File: src/rtl/mem_access.sv
// MEM stage of the 5-stage RV32I pipeline: drives the data-memory bus with
// byte-lane alignment, extends load data, stalls the pipeline while an access
// is outstanding, and owns the MEM/WB pipeline register and CSR write port.
module mem_access #(
  parameter int TIMEOUT = 16,
  parameter int CNT_W   = 5
) (
  input  logic        clk,
  input  logic        rst,
  input  logic [31:0] i_alu_res,
  input  logic [31:0] i_store_data,
  input  logic [31:0] i_pcp4,
  input  logic [4:0]  i_wreg,
  input  logic [2:0]  i_wb_ctrl,
  input  logic [1:0]  i_mem_rw,
  input  logic [1:0]  i_dsize,
  input  logic [2:0]  i_funct3,
  input  logic        i_is_csr,
  input  logic [11:0] i_csr_addr,
  input  logic [31:0] i_csr_wdata,
  output logic        o_dmem_req,
  output logic        o_dmem_we,
  output logic [31:0] o_dmem_addr,
  output logic [3:0]  o_dmem_be,
  output logic [31:0] o_dmem_wdata,
  input  logic [31:0] i_dmem_rdata,
  input  logic        i_dmem_ack,
  output logic        o_mem_stall,
  output logic        o_misalign,
  output logic        o_bus_err,
  output logic [31:0] o_wb_data,
  output logic [4:0]  o_wb_wreg,
  output logic        o_wb_we,
  output logic [31:0] o_fwd_mem_data,
  output logic        o_csr_we,
  output logic [11:0] o_csr_waddr,
  output logic [31:0] o_csr_wdata
);

  typedef enum logic {
    S_IDLE,
    S_WAIT
  } state_t;

  localparam logic [CNT_W-1:0] TIMEOUT_CNT = CNT_W'(TIMEOUT);

  state_t           r_state;
  state_t           w_next;
  logic [CNT_W-1:0] r_cnt;

  logic [1:0]  w_off;
  logic        w_memOp;
  logic        w_isHalf;
  logic        w_isWord;
  logic        w_misAl;
  logic [31:0] w_lane;
  logic [31:0] w_loadExt;
  logic [31:0] w_result;
  logic        w_req;
  logic        w_stall;
  logic        w_misPulse;
  logic        w_busErr;
  logic        w_done;
  logic        w_retireOk;
  logic        w_wbWe;
  logic        w_csrWe;

  assign w_off    = i_alu_res[1:0];
  assign w_memOp  = |i_mem_rw;
  assign w_isHalf = (i_dsize == 2'b01);
  assign w_isWord = i_dsize[1];
  assign w_misAl  = (w_isHalf & w_off[0]) | (w_isWord & (w_off != 2'b00));
  assign w_lane   = i_dmem_rdata >> {w_off, 3'b000};

  assign o_dmem_addr = {i_alu_res[31:2], 2'b00};

  // Byte enables and lane-replicated store data by access size
  always_comb begin
    o_dmem_be    = 4'hF;
    o_dmem_wdata = i_store_data;
    if (w_isWord) begin
      o_dmem_be    = 4'hF;
      o_dmem_wdata = i_store_data;
    end else if (w_isHalf) begin
      o_dmem_be    = 4'b0011 << w_off;
      o_dmem_wdata = {2{i_store_data[15:0]}};
    end else begin
      o_dmem_be    = 4'b0001 << w_off;
      o_dmem_wdata = {4{i_store_data[7:0]}};
    end
  end

  // Load lane extension; any undefined load type behaves as a full word
  always_comb begin
    w_loadExt = w_lane;
    case (i_funct3)
      3'b000:  w_loadExt = {{24{w_lane[7]}}, w_lane[7:0]};
      3'b001:  w_loadExt = {{16{w_lane[15]}}, w_lane[15:0]};
      3'b100:  w_loadExt = {24'd0, w_lane[7:0]};
      3'b101:  w_loadExt = {16'd0, w_lane[15:0]};
      default: w_loadExt = w_lane;
    endcase
  end

  // Access FSM: next state plus request, stall and fault pulses
  always_comb begin
    w_next     = r_state;
    w_req      = 1'b0;
    w_stall    = 1'b0;
    w_misPulse = 1'b0;
    w_busErr   = 1'b0;
    w_done     = 1'b0;
    case (r_state)
      S_IDLE: begin
        if (w_memOp) begin
          if (w_misAl) begin
            w_misPulse = 1'b1;
          end else begin
            w_req = 1'b1;
            if (i_dmem_ack) begin
              w_done = 1'b1;
            end else begin
              w_stall = 1'b1;
              w_next  = S_WAIT;
            end
          end
        end
      end
      S_WAIT: begin
        w_req = 1'b1;
        if (i_dmem_ack) begin
          w_done = 1'b1;
          w_next = S_IDLE;
        end else if (r_cnt == TIMEOUT_CNT) begin
          w_busErr = 1'b1;
          w_next   = S_IDLE;
        end else begin
          w_stall = 1'b1;
        end
      end
      default: w_next = S_IDLE;
    endcase
  end

  assign o_dmem_req  = rst & w_req;
  assign o_dmem_we   = rst & w_req & i_mem_rw[0];
  assign o_mem_stall = rst & w_stall;
  assign o_misalign  = rst & w_misPulse;
  assign o_bus_err   = rst & w_busErr;

  // A load that never completed (misaligned or timed out) contributes zero
  assign w_result = (i_wb_ctrl[2:1] == 2'b01) ? (w_done ? w_loadExt : 32'd0) :
                    (i_wb_ctrl[2:1] == 2'b10) ? i_pcp4 : i_alu_res;

  assign o_fwd_mem_data = w_result;
  assign w_retireOk     = ~w_misPulse & ~w_busErr;
  assign w_wbWe         = i_wb_ctrl[0] & (i_wreg != 5'd0) & ~i_mem_rw[0] & w_retireOk;
  assign w_csrWe        = i_is_csr & w_retireOk;

  // State register; reset abandons any outstanding access
  always_ff @(posedge clk or negedge rst) begin
    if (!rst) r_state <= S_IDLE;
    else      r_state <= w_next;
  end

  // Wait counter: starts at 1 on entering WAIT, clears on leaving
  always_ff @(posedge clk or negedge rst) begin
    if (!rst)                                        r_cnt <= '0;
    else if (r_state == S_IDLE && w_next == S_WAIT)  r_cnt <= CNT_W'(1);
    else if (r_state == S_WAIT && w_next == S_WAIT)  r_cnt <= r_cnt + CNT_W'(1);
    else                                             r_cnt <= '0;
  end

  // MEM/WB and CSR write register; a bubble is captured while stalled
  always_ff @(posedge clk or negedge rst) begin
    if (!rst) begin
      o_wb_data   <= '0;
      o_wb_wreg   <= '0;
      o_wb_we     <= 1'b0;
      o_csr_we    <= 1'b0;
      o_csr_waddr <= '0;
      o_csr_wdata <= '0;
    end else if (w_stall) begin
      o_wb_we  <= 1'b0;
      o_csr_we <= 1'b0;
    end else begin
      o_wb_data   <= w_result;
      o_wb_wreg   <= i_wreg;
      o_wb_we     <= w_wbWe;
      o_csr_we    <= w_csrWe;
      o_csr_waddr <= i_csr_addr;
      o_csr_wdata <= i_csr_wdata;
    end
  end

endmodule

File: config.mk
export PLATFORM = ihp-sg13g2
export DESIGN_NAME = mem_access
export DESIGN_NICKNAME = d
export VERILOG_FILES = /design/src/rtl/mem_access.sv
export SDC_FILE = /design/constraint.sdc
export NUM_CORES = 1
export LEC_CHECK = 0
export ABC_AREA = 1
export ABC_CLOCK_PERIOD_IN_PS = 1000
export BUFFER_PORTS_ARGS = -buffer_cell sg13g2_buf_2
export CAP_MARGIN = 20
export CELL_PAD_IN_SITES_DETAIL_PLACEMENT = 0
export CELL_PAD_IN_SITES_GLOBAL_PLACEMENT = 2
export CORE_MARGIN = 24
export CORE_UTILIZATION = 24
export CTS_CLUSTER_SIZE = 7
export DETAILED_ROUTE_END_ITERATION = 8
export GPL_ROUTABILITY_DRIVEN = 0
export HOLD_SLACK_MARGIN = 0.03
export PLACE_DENSITY_LB_ADDON = 0.1
export SLEW_MARGIN = 30
export SYNTH_ARGS = -nofsm -noshare
export SYNTH_HDL_FRONTEND = slang
export SYNTH_SLANG_ARGS = --single-unit
export TNS_END_PERCENT = 1
File: constraint.sdc
create_clock -name clk -period 1 [get_ports clk]
set_clock_uncertainty 0.05 [all_clocks]
set_input_delay 0 -clock clk [delete_from_list [all_inputs] [get_ports clk]]
set_output_delay 0 -clock clk [all_outputs]
set_load 0.05 [all_outputs]
==> results.json, run 1 <==
{
  "status": "finished with violations",
  "failed_checks": "max-fanout violations, negative setup slack",
  "drc": 0,
  "die_w_um": 253.9,
  "cp_common_cell": "buf_8",
  "ys_seq_elements": 89,
  "antennaDiodeCount": 0,
  "fin_util_pct": 43.16,
  "power_mw": 13.48,
  "crit_chain": "nor2_2 > nand4_1 > nand2_1 > nand2_2 > buf_8 > buf_8 > buf_8 > mux2_1",
  "hold_viol": 0,
  "initial_utilization_pct": 24.72,
  "yosysUniqueCellTypes": 28,
  "cp_slowest_cell": "dfrbpq_2",
  "clkTransAtPathRegs_ps": 30,
  "cts_tree": "built",
  "clockRootBuffer": "buf_8",
  "yosysWarnings": 1,
  "track_usage_pct": 8.218,
  "rsz0062_at_grt": "true",
  "whs_ps": 33.67,
  "numPortBuffers": 376,
  "taps": 0,
  "wl_per_cell_um": 32.15,
  "syn_to_final_growth_pct": 74.60,
  "cts_buffers": 17,
  "final.setup.worst_slack_ps": -144.0,
  "final_cell_mix": "buf_2 (369), nand2_1 (147), buf_1 (99)",
  "cts.path.max_buffers": 2,
  "cts_sinks": 89,
  "crit_start": "r_cnt[0]$_DFF_PN0_",
  "cap_violations": 0,
  "synth_area_per_cell_um2": 14.90,
  "finalSetupViolations": 120,
  "grt_antenna_before_repair": 0,
  "num_vias": 6399,
  "layout_commonest_cell": "buf_2",
  "crit_buf_inv": 3,
  "h-tree-depth": 4,
  "core_area_um2": 41160,
  "yosysSeqAreaShare_pct": 42.86,
  "power.density_nw_per_um2": 758.7,
  "place_ws_ps": -208.8,
  "routed-wl-metal4_um": 201,
  "worst_pin_slew_ps": 235.1,
  "grt_pass1_wl_um": 57610,
  "synth_comb_area_leader": "simple AND/OR/NAND/NOR gates",
  "wl_metal3_um": 19990,
  "fin_crit_ps": 1144,
  "dr.pass1.iters": 4,
  "dieArea_um2": 64460,
  "cpPeakStageDelay_ps": 180,
  "cp-end-kind": "flop",
  "yosys.area_share.simple_pct": 25.67,
  "peakVddDrop_mv": 10.64,
  "grt_max_degree": 17,
  "drv_fanout": 1,
  "layout.nets": 1460,
  "drtAntennaViolNets": 0,
  "fin_crit_sh_pct": 114.4,
  "drv_slew": 0,
  "clkLatencyLatePin_ps": 290,
  "max_freq_mhz": 874.1,
  "netlist_instances": 683,
  "core.rowCount": 53,
  "worstHoldPathType": "input pin to flop",
  "drt_iter0_markers": 216,
  "critPathKind": "flop to flop",
  "synth_compound_area_share_pct": 10.60,
  "cp_top_family": "simple AND/OR/NAND/NOR gates",
  "critPathMaxFanout": 8,
  "start_kind": "flop",
  "wl_metal2_um": 20770,
  "slew_headroom_pct": 90.63,
  "drt-vias-per-instance": 5.023,
  "min-delay-start": "i_alu_res[20]",
  "dpl.hpwl_um": 34300,
  "wl_um": 40960,
  "synthMuxAreaShare_pct": 8.384,
  "grt_pass1_vias": 7162,
  "synth_area_um2": 10170,
  "drive_gt1_share_pct": 44.90,
  "worstPathRequired_ps": 1130,
  "fp.dieH_um": 253.9,
  "cellLeakagePower_nw": 1627,
  "synth-xor-area-share_pct": 0,
  "reg2reg_from": "r_cnt[0]$_DFF_PN0_",
  "io_pins": 379,
  "overflow": 0,
  "arrival_ps": 1280
}
[tightest hold or removal path, stage by stage]
cell and delay [ps]:
buf_2 60, a22oi_1 90, nand2_2 80, nand2_2 50, nand2_1 30
[stage by stage]
| step | TNS (ps) | std cells | area (um2) |
|---|---|---|---|
| floorplan | -3140 | 684 | 10180 |
| global placement | -14360 | 1123 | 14270 |
| detailed placement | -15520 | 1123 | 14270 |
| CTS | -11190 | 1274 | 17650 |
| global route | -20220 | 1274 | 17760 |
| finish | -12410 | 1274 | 17760 |
[cell type report]
class / count / area, um2
clock buffers: 17 / 749.3
clock inverters: 7 / 38.10
fillers: 2568 / 23390
inverters: 60 / 339.3
multi-input cells: 454 / 4596
flip-flops and latches: 89 / 4365
tie cells: 2 / 14.52
repair buffers: 645 / 7660
[registers in the layout, indices dropped and copies added, names as in the netlist]
| signal | flops |
|---|---|
| r_cnt | 5 |
| o_csr_waddr | 12 |
| o_wb_data | 32 |
| o_wb_wreg | 5 |
| o_wb_we | 1 |
| o_csr_we | 1 |
| o_csr_wdata | 32 |
| r_state | 1 |
[logic make-up (layout without fill, tap and decap cells)]
logic type	after synthesis	count (layout)
AO/OA/AOI/OAI	104	104
buffers and inverters	139	729
flip-flops	89	89
multiplexers	47	47
other	1	2
AND/OR/NAND/NOR	303	303
[what timing repair did]
action	CTS	global route
setup buffers	31	0
setup endpoints to repair	118	134
pin swaps	3	3
hold buffers	97	0
endpoints found under the hold margin	78	0
resized for setup	104	19
[final timing paths]
kind | to | slack [ps] | cells after the start
worst max-delay path | o_csr_waddr[1]$_DFFE_PN0N_ | -140 | 8
worst min-delay path | o_wb_data[20]$_DFFE_PN0N_ | 30 | 5
worst max register to register | o_csr_waddr[1]$_DFFE_PN0N_ | -140 | 8
worst min register to register | o_wb_data[18]$_DFFE_PN0N_ | 240 | 2
max in group asynchronous | o_wb_data[9]$_DFFE_PN0N_ | 210 | 4
min in group asynchronous | o_wb_data[29]$_DFFE_PN0N_ | 70 | 2
[synthesized netlist by cell type (all sizes together)]
| library cell | n | area [um2] |
|---|---|---|
| nand2 | 231 | 1963 |
| dfrbpq | 89 | 4360 |
| buf | 79 | 925.3 |
| inv | 60 | 337.5 |
| a22oi | 47 | 509.9 |
| mux2 | 47 | 852.8 |
| o21ai | 39 | 353.8 |
| nand3 | 32 | 290.3 |
| nor2 | 19 | 152.4 |
| a21o | 12 | 154.2 |
| nand2b | 8 | 72.58 |
| a21oi | 6 | 59.88 |
| nand4 | 5 | 54.43 |
| nor3 | 5 | 45.36 |
| nand3b | 1 | 12.70 |
| nor2b | 1 | 9.072 |
| nor4 | 1 | 10.89 |
| tielo | 1 | 7.258 |
[where the power goes]
part,internal [mW],switching (mW),total (mW)
clock network,2.41,1.17,3.59
registers,5.38,0.160,5.54
logic,1.81,2.54,4.35
total,9.61,3.87,13.5
[layer usage]
metal	track usage [%]	up-vias	share of wire, %
Metal1	-	3434	-
Metal2	18.78	2917	51
Metal3	14.48	48	49
Metal4	0	0	0.49
Metal5	0	-	0
(Power assumes the default switching activity.)
==> run 2: changes to the inputs <==
--- a/config.mk
+++ b/config.mk
@@ -5,19 +5,19 @@
 export SDC_FILE = /design/constraint.sdc
 export NUM_CORES = 1
 export LEC_CHECK = 0
-export ABC_AREA = 1
 export ABC_CLOCK_PERIOD_IN_PS = 1000
 export BUFFER_PORTS_ARGS = -buffer_cell sg13g2_buf_2
 export CAP_MARGIN = 20
 export CELL_PAD_IN_SITES_DETAIL_PLACEMENT = 0
 export CELL_PAD_IN_SITES_GLOBAL_PLACEMENT = 2
 export CORE_MARGIN = 24
-export CORE_UTILIZATION = 24
+export CORE_UTILIZATION = 25
 export CTS_CLUSTER_SIZE = 7
 export DETAILED_ROUTE_END_ITERATION = 8
 export GPL_ROUTABILITY_DRIVEN = 0
 export HOLD_SLACK_MARGIN = 0.03
 export PLACE_DENSITY_LB_ADDON = 0.1
+export SKIP_LAST_GASP = 1
 export SLEW_MARGIN = 30
 export SYNTH_ARGS = -nofsm -noshare
 export SYNTH_HDL_FRONTEND = slang
==> run 2 against run 1 <==
Compared with the run above:
- the flow finishes with violations (negative hold slack, max-fanout violations, negative setup slack)
- register-to-register slack got worse by 200 ps
- core utilization decreased by 0.57 points
- combinational power decreased by 12%
- final cell count decreased by 8.0%
- via count decreased by 2.8%
- routed wire length about the same
- highest routed layer unchanged
==> results.json, run 2 <==
{
  "reg2reg_from": "r_state$_DFF_PN0_",
  "slew_headroom_pct": 89.43,
  "failed_checks": "negative hold slack, max-fanout violations, negative setup slack",
  "dr.pass1.iters": 4,
  "grt_util_metal3_pct": 14.91,
  "cap_violations": 0,
  "clkLatencyLatePin_ps": 300,
  "ys_seq_elements": 89,
  "seqPwrFrac_pct": 42.1,
  "drtAntennaViolNets": 0,
  "holdPathStages": 5,
  "cts_buffers": 17,
  "worstPathRequired_ps": 950,
  "num_vias": 6223,
  "arrival_ps": 1360,
  "io_pins": 379,
  "whs_ps": -36.63,
  "postCtsHoldBufs": 92,
  "die_w_um": 250.8,
  "numPortBuffers": 376,
  "fin_util_pct": 42.59,
  "drt-vias-per-instance": 5.310,
  "worstHoldPathType": "input pin to flop",
  "clockPowerShare_pct": 28.2,
  "core.rowCount": 53,
  "fin_crit_sh_pct": 141.2,
  "cellLeakagePower_nw": 1614,
  "combinationalPowerShare_pct": 29.7,
  "peakVddDrop_mv": 15.09,
  "syn_to_final_growth_pct": 68.10,
  "taps": 0,
  "clkTransAtPathRegs_ps": 30,
  "drt_iter0_markers": 233,
  "gr-usage-metal2_pct": 18.84,
  "layout_commonest_cell": "buf_2",
  "dieArea_um2": 62900,
  "critPathMaxFanout": 8,
  "netlist_instances": 598,
  "cts_sinks": 89,
  "hold_viol": 1,
  "power.density_nw_per_um2": 741.5,
  "synth_area_leaders": "dfrbpq_1 (42%), mux2_1 (22%), a22oi_1 (5.1%)",
  "synth_common_cells": "mux2_1 (127), dfrbpq_1 (89), buf_1 (57)",
  "cp_slowest_cell": "dfrbpq_2",
  "fin_crit_ps": 1412,
  "cpPeakStageDelay_ps": 210,
  "p_sw_mw": 3.538,
  "synth_area_per_cell_um2": 17.19,
  "min-delay-start": "i_mem_rw[0]",
  "clockRootBuffer": "buf_8",
  "yosysWarnings": 1,
  "start_kind": "flop",
  "grt_pass1_wl_um": 56600,
  "overflow": 0,
  "rsz0062_at_grt": "true",
  "swShare_pct": 27.61,
  "final.setup.worst_slack_ps": -412.1,
  "setup_tns_ps": -28930,
  "h-tree-depth": 4,
  "wl_metal3_um": 20220,
  "fp.dieH_um": 250.8,
  "synth_top_area_share_pct": 42.41,
  "gr-usage-metal4_pct": 0.1038,
  "cp-end-kind": "output port",
  "synth_top_cell_by_area": "dfrbpq_1",
  "drive_gt1_share_pct": 40.27,
  "critPathKind": "flop to output port",
  "track_usage_pct": 8.375,
  "max_freq_mhz": 708.2,
  "layout.nets": 1358,
  "reg.largest.list": "o_csr_wdata (32), o_wb_data (32), o_csr_waddr (12)",
  "antennaDiodeCount": 0,
  "yosysSeqAreaShare_pct": 42.41,
  "initial_utilization_pct": 25.34,
  "grt_max_degree": 17,
  "final_cell_mix": "buf_2 (374), mux2_1 (127), buf_1 (111)",
  "drv_fanout": 1,
  "intPower_mw": 9.276,
  "wl_per_cell_um": 34.97,
  "grt-busiest-layer": "Metal2",
  "synth_area_um2": 10280,
  "dpl.hpwl_um": 34450,
  "ys.flop_type": "dfrbpq_1",
  "status": "finished with violations",
  "drv_slew": 0,
  "core_area_um2": 40580,
  "cts.path.max_buffers": 2,
  "yosysMostFrequentCell": "mux2_1",
  "crit_chain": "inv_2 > a221oi_1 > buf_2 > nand3_1 > buf_8 > o21ai_1 > buf_1 > buf_4",
  "drc": 0,
  "rr_endpoint": "o_wb_data[6]$_DFFE_PN0N_",
  "wl_metal2_um": 20250,
  "whs_endpoint": "o_csr_we$_DFF_PN0_",
  "finalSetupViolations": 119,
  "worst_pin_slew_ps": 265.1,
  "grt_antenna_before_repair": 0,
  "yosysUniqueCellTypes": 31,
  "cts_tree": "built",
  "wl_um": 40980,
  "grt_pass1_vias": 6947,
  "routed-wl-metal4_um": 514,
  "rrSetupSlack_ps": -340,
  "rr_worst_depth": 11
}
[run 2: layout make-up]
cell class	instances	area (um2)
Timing Repair Buffer	636	6996
Fill cell	2493	23300
Clock inverter	7	38.10
Inverter	27	154.2
Clock buffer	17	749.3
Multi-Input combinational cell	394	4970
Tie cell	2	14.52
Sequential cell	89	4362
[run 2: power by group through the flow]
stage	clock network, mW	logic, mW	registers [mW]
floorplan	0	1.43	6.08
global placement	0	3.45	5.42
detailed placement	0	3.45	5.43
CTS	3.71	3.81	5.40
global route	3.86	4.04	5.43
finish	3.61	3.81	5.40
[run 2: how the worst max path moves through the flow]
stage	startpoint	to	cells past startpoint
finish	r_state$_DFF_PN0_	o_fwd_mem_data[8]	8
global route	r_state$_DFF_PN0_	o_fwd_mem_data[8]	7
CTS	r_state$_DFF_PN0_	o_fwd_mem_data[6]	8
detailed placement	r_cnt[0]$_DFF_PN0_	o_csr_wdata[0]$_DFFE_PN0N_	7
global placement	r_cnt[0]$_DFF_PN0_	o_wb_wreg[1]$_DFFE_PN0N_	7
floorplan	r_state$_DFF_PN0_	o_wb_data[3]$_DFFE_PN0N_	8
[run 2: kinds of logic after synthesis]
group                  Yosys count  synth area share [%]
buffers and inverters          114                 9.813
other                            1               0.07060
XOR/XNOR                         4                0.5648
flip-flops                      89                 42.41
AO/OA/AOI/OAI                  132                 13.57
AND/OR/NAND/NOR                129                 10.41
multiplexers                   129                 23.16
[run 2: routing by layer]
metal | part of all wire, % | vias to the layer above
Metal1 | - | 3277
Metal2 | 49 | 2894
Metal3 | 49 | 52
Metal4 | 1.3 | 0
Metal5 | 0 | -
[run 2: stage by stage]
step           total power [mW]  setup slack (ps)  cell area (um2)  std cells  hold WS, ps
2_1_floorplan             7.516            -514.2            10290        599        9.984
3_3_place_gp              8.869            -274.8            14380       1036        108.5
3_5_place_dp              8.877            -280.3            14390       1037        110.0
4_1_cts                   12.92            -425.8            17150       1166       -55.62
5_1_grt                   13.32            -522.3            17280       1172       -21.25
6_report                  12.82            -412.1            17280       1172       -36.63
[run 2: worst max-delay path: cells and delay by family (launching register included)]
| kind | cells | cell delay (ps) |
|---|---|---|
| buffers and inverters | 5 | 490 |
| AOI/OAI and AO/OA | 2 | 250 |
| DFF | 1 | 210 |
| and+or+nand+nor | 1 | 110 |
[run 2: timing repair]
action                                  CTS  global route
pin swaps                                11             4
hold endpoints to repair                 88             1
resized for setup                        61            12
endpoints found under the setup margin  123           128
setup buffers                            14             7
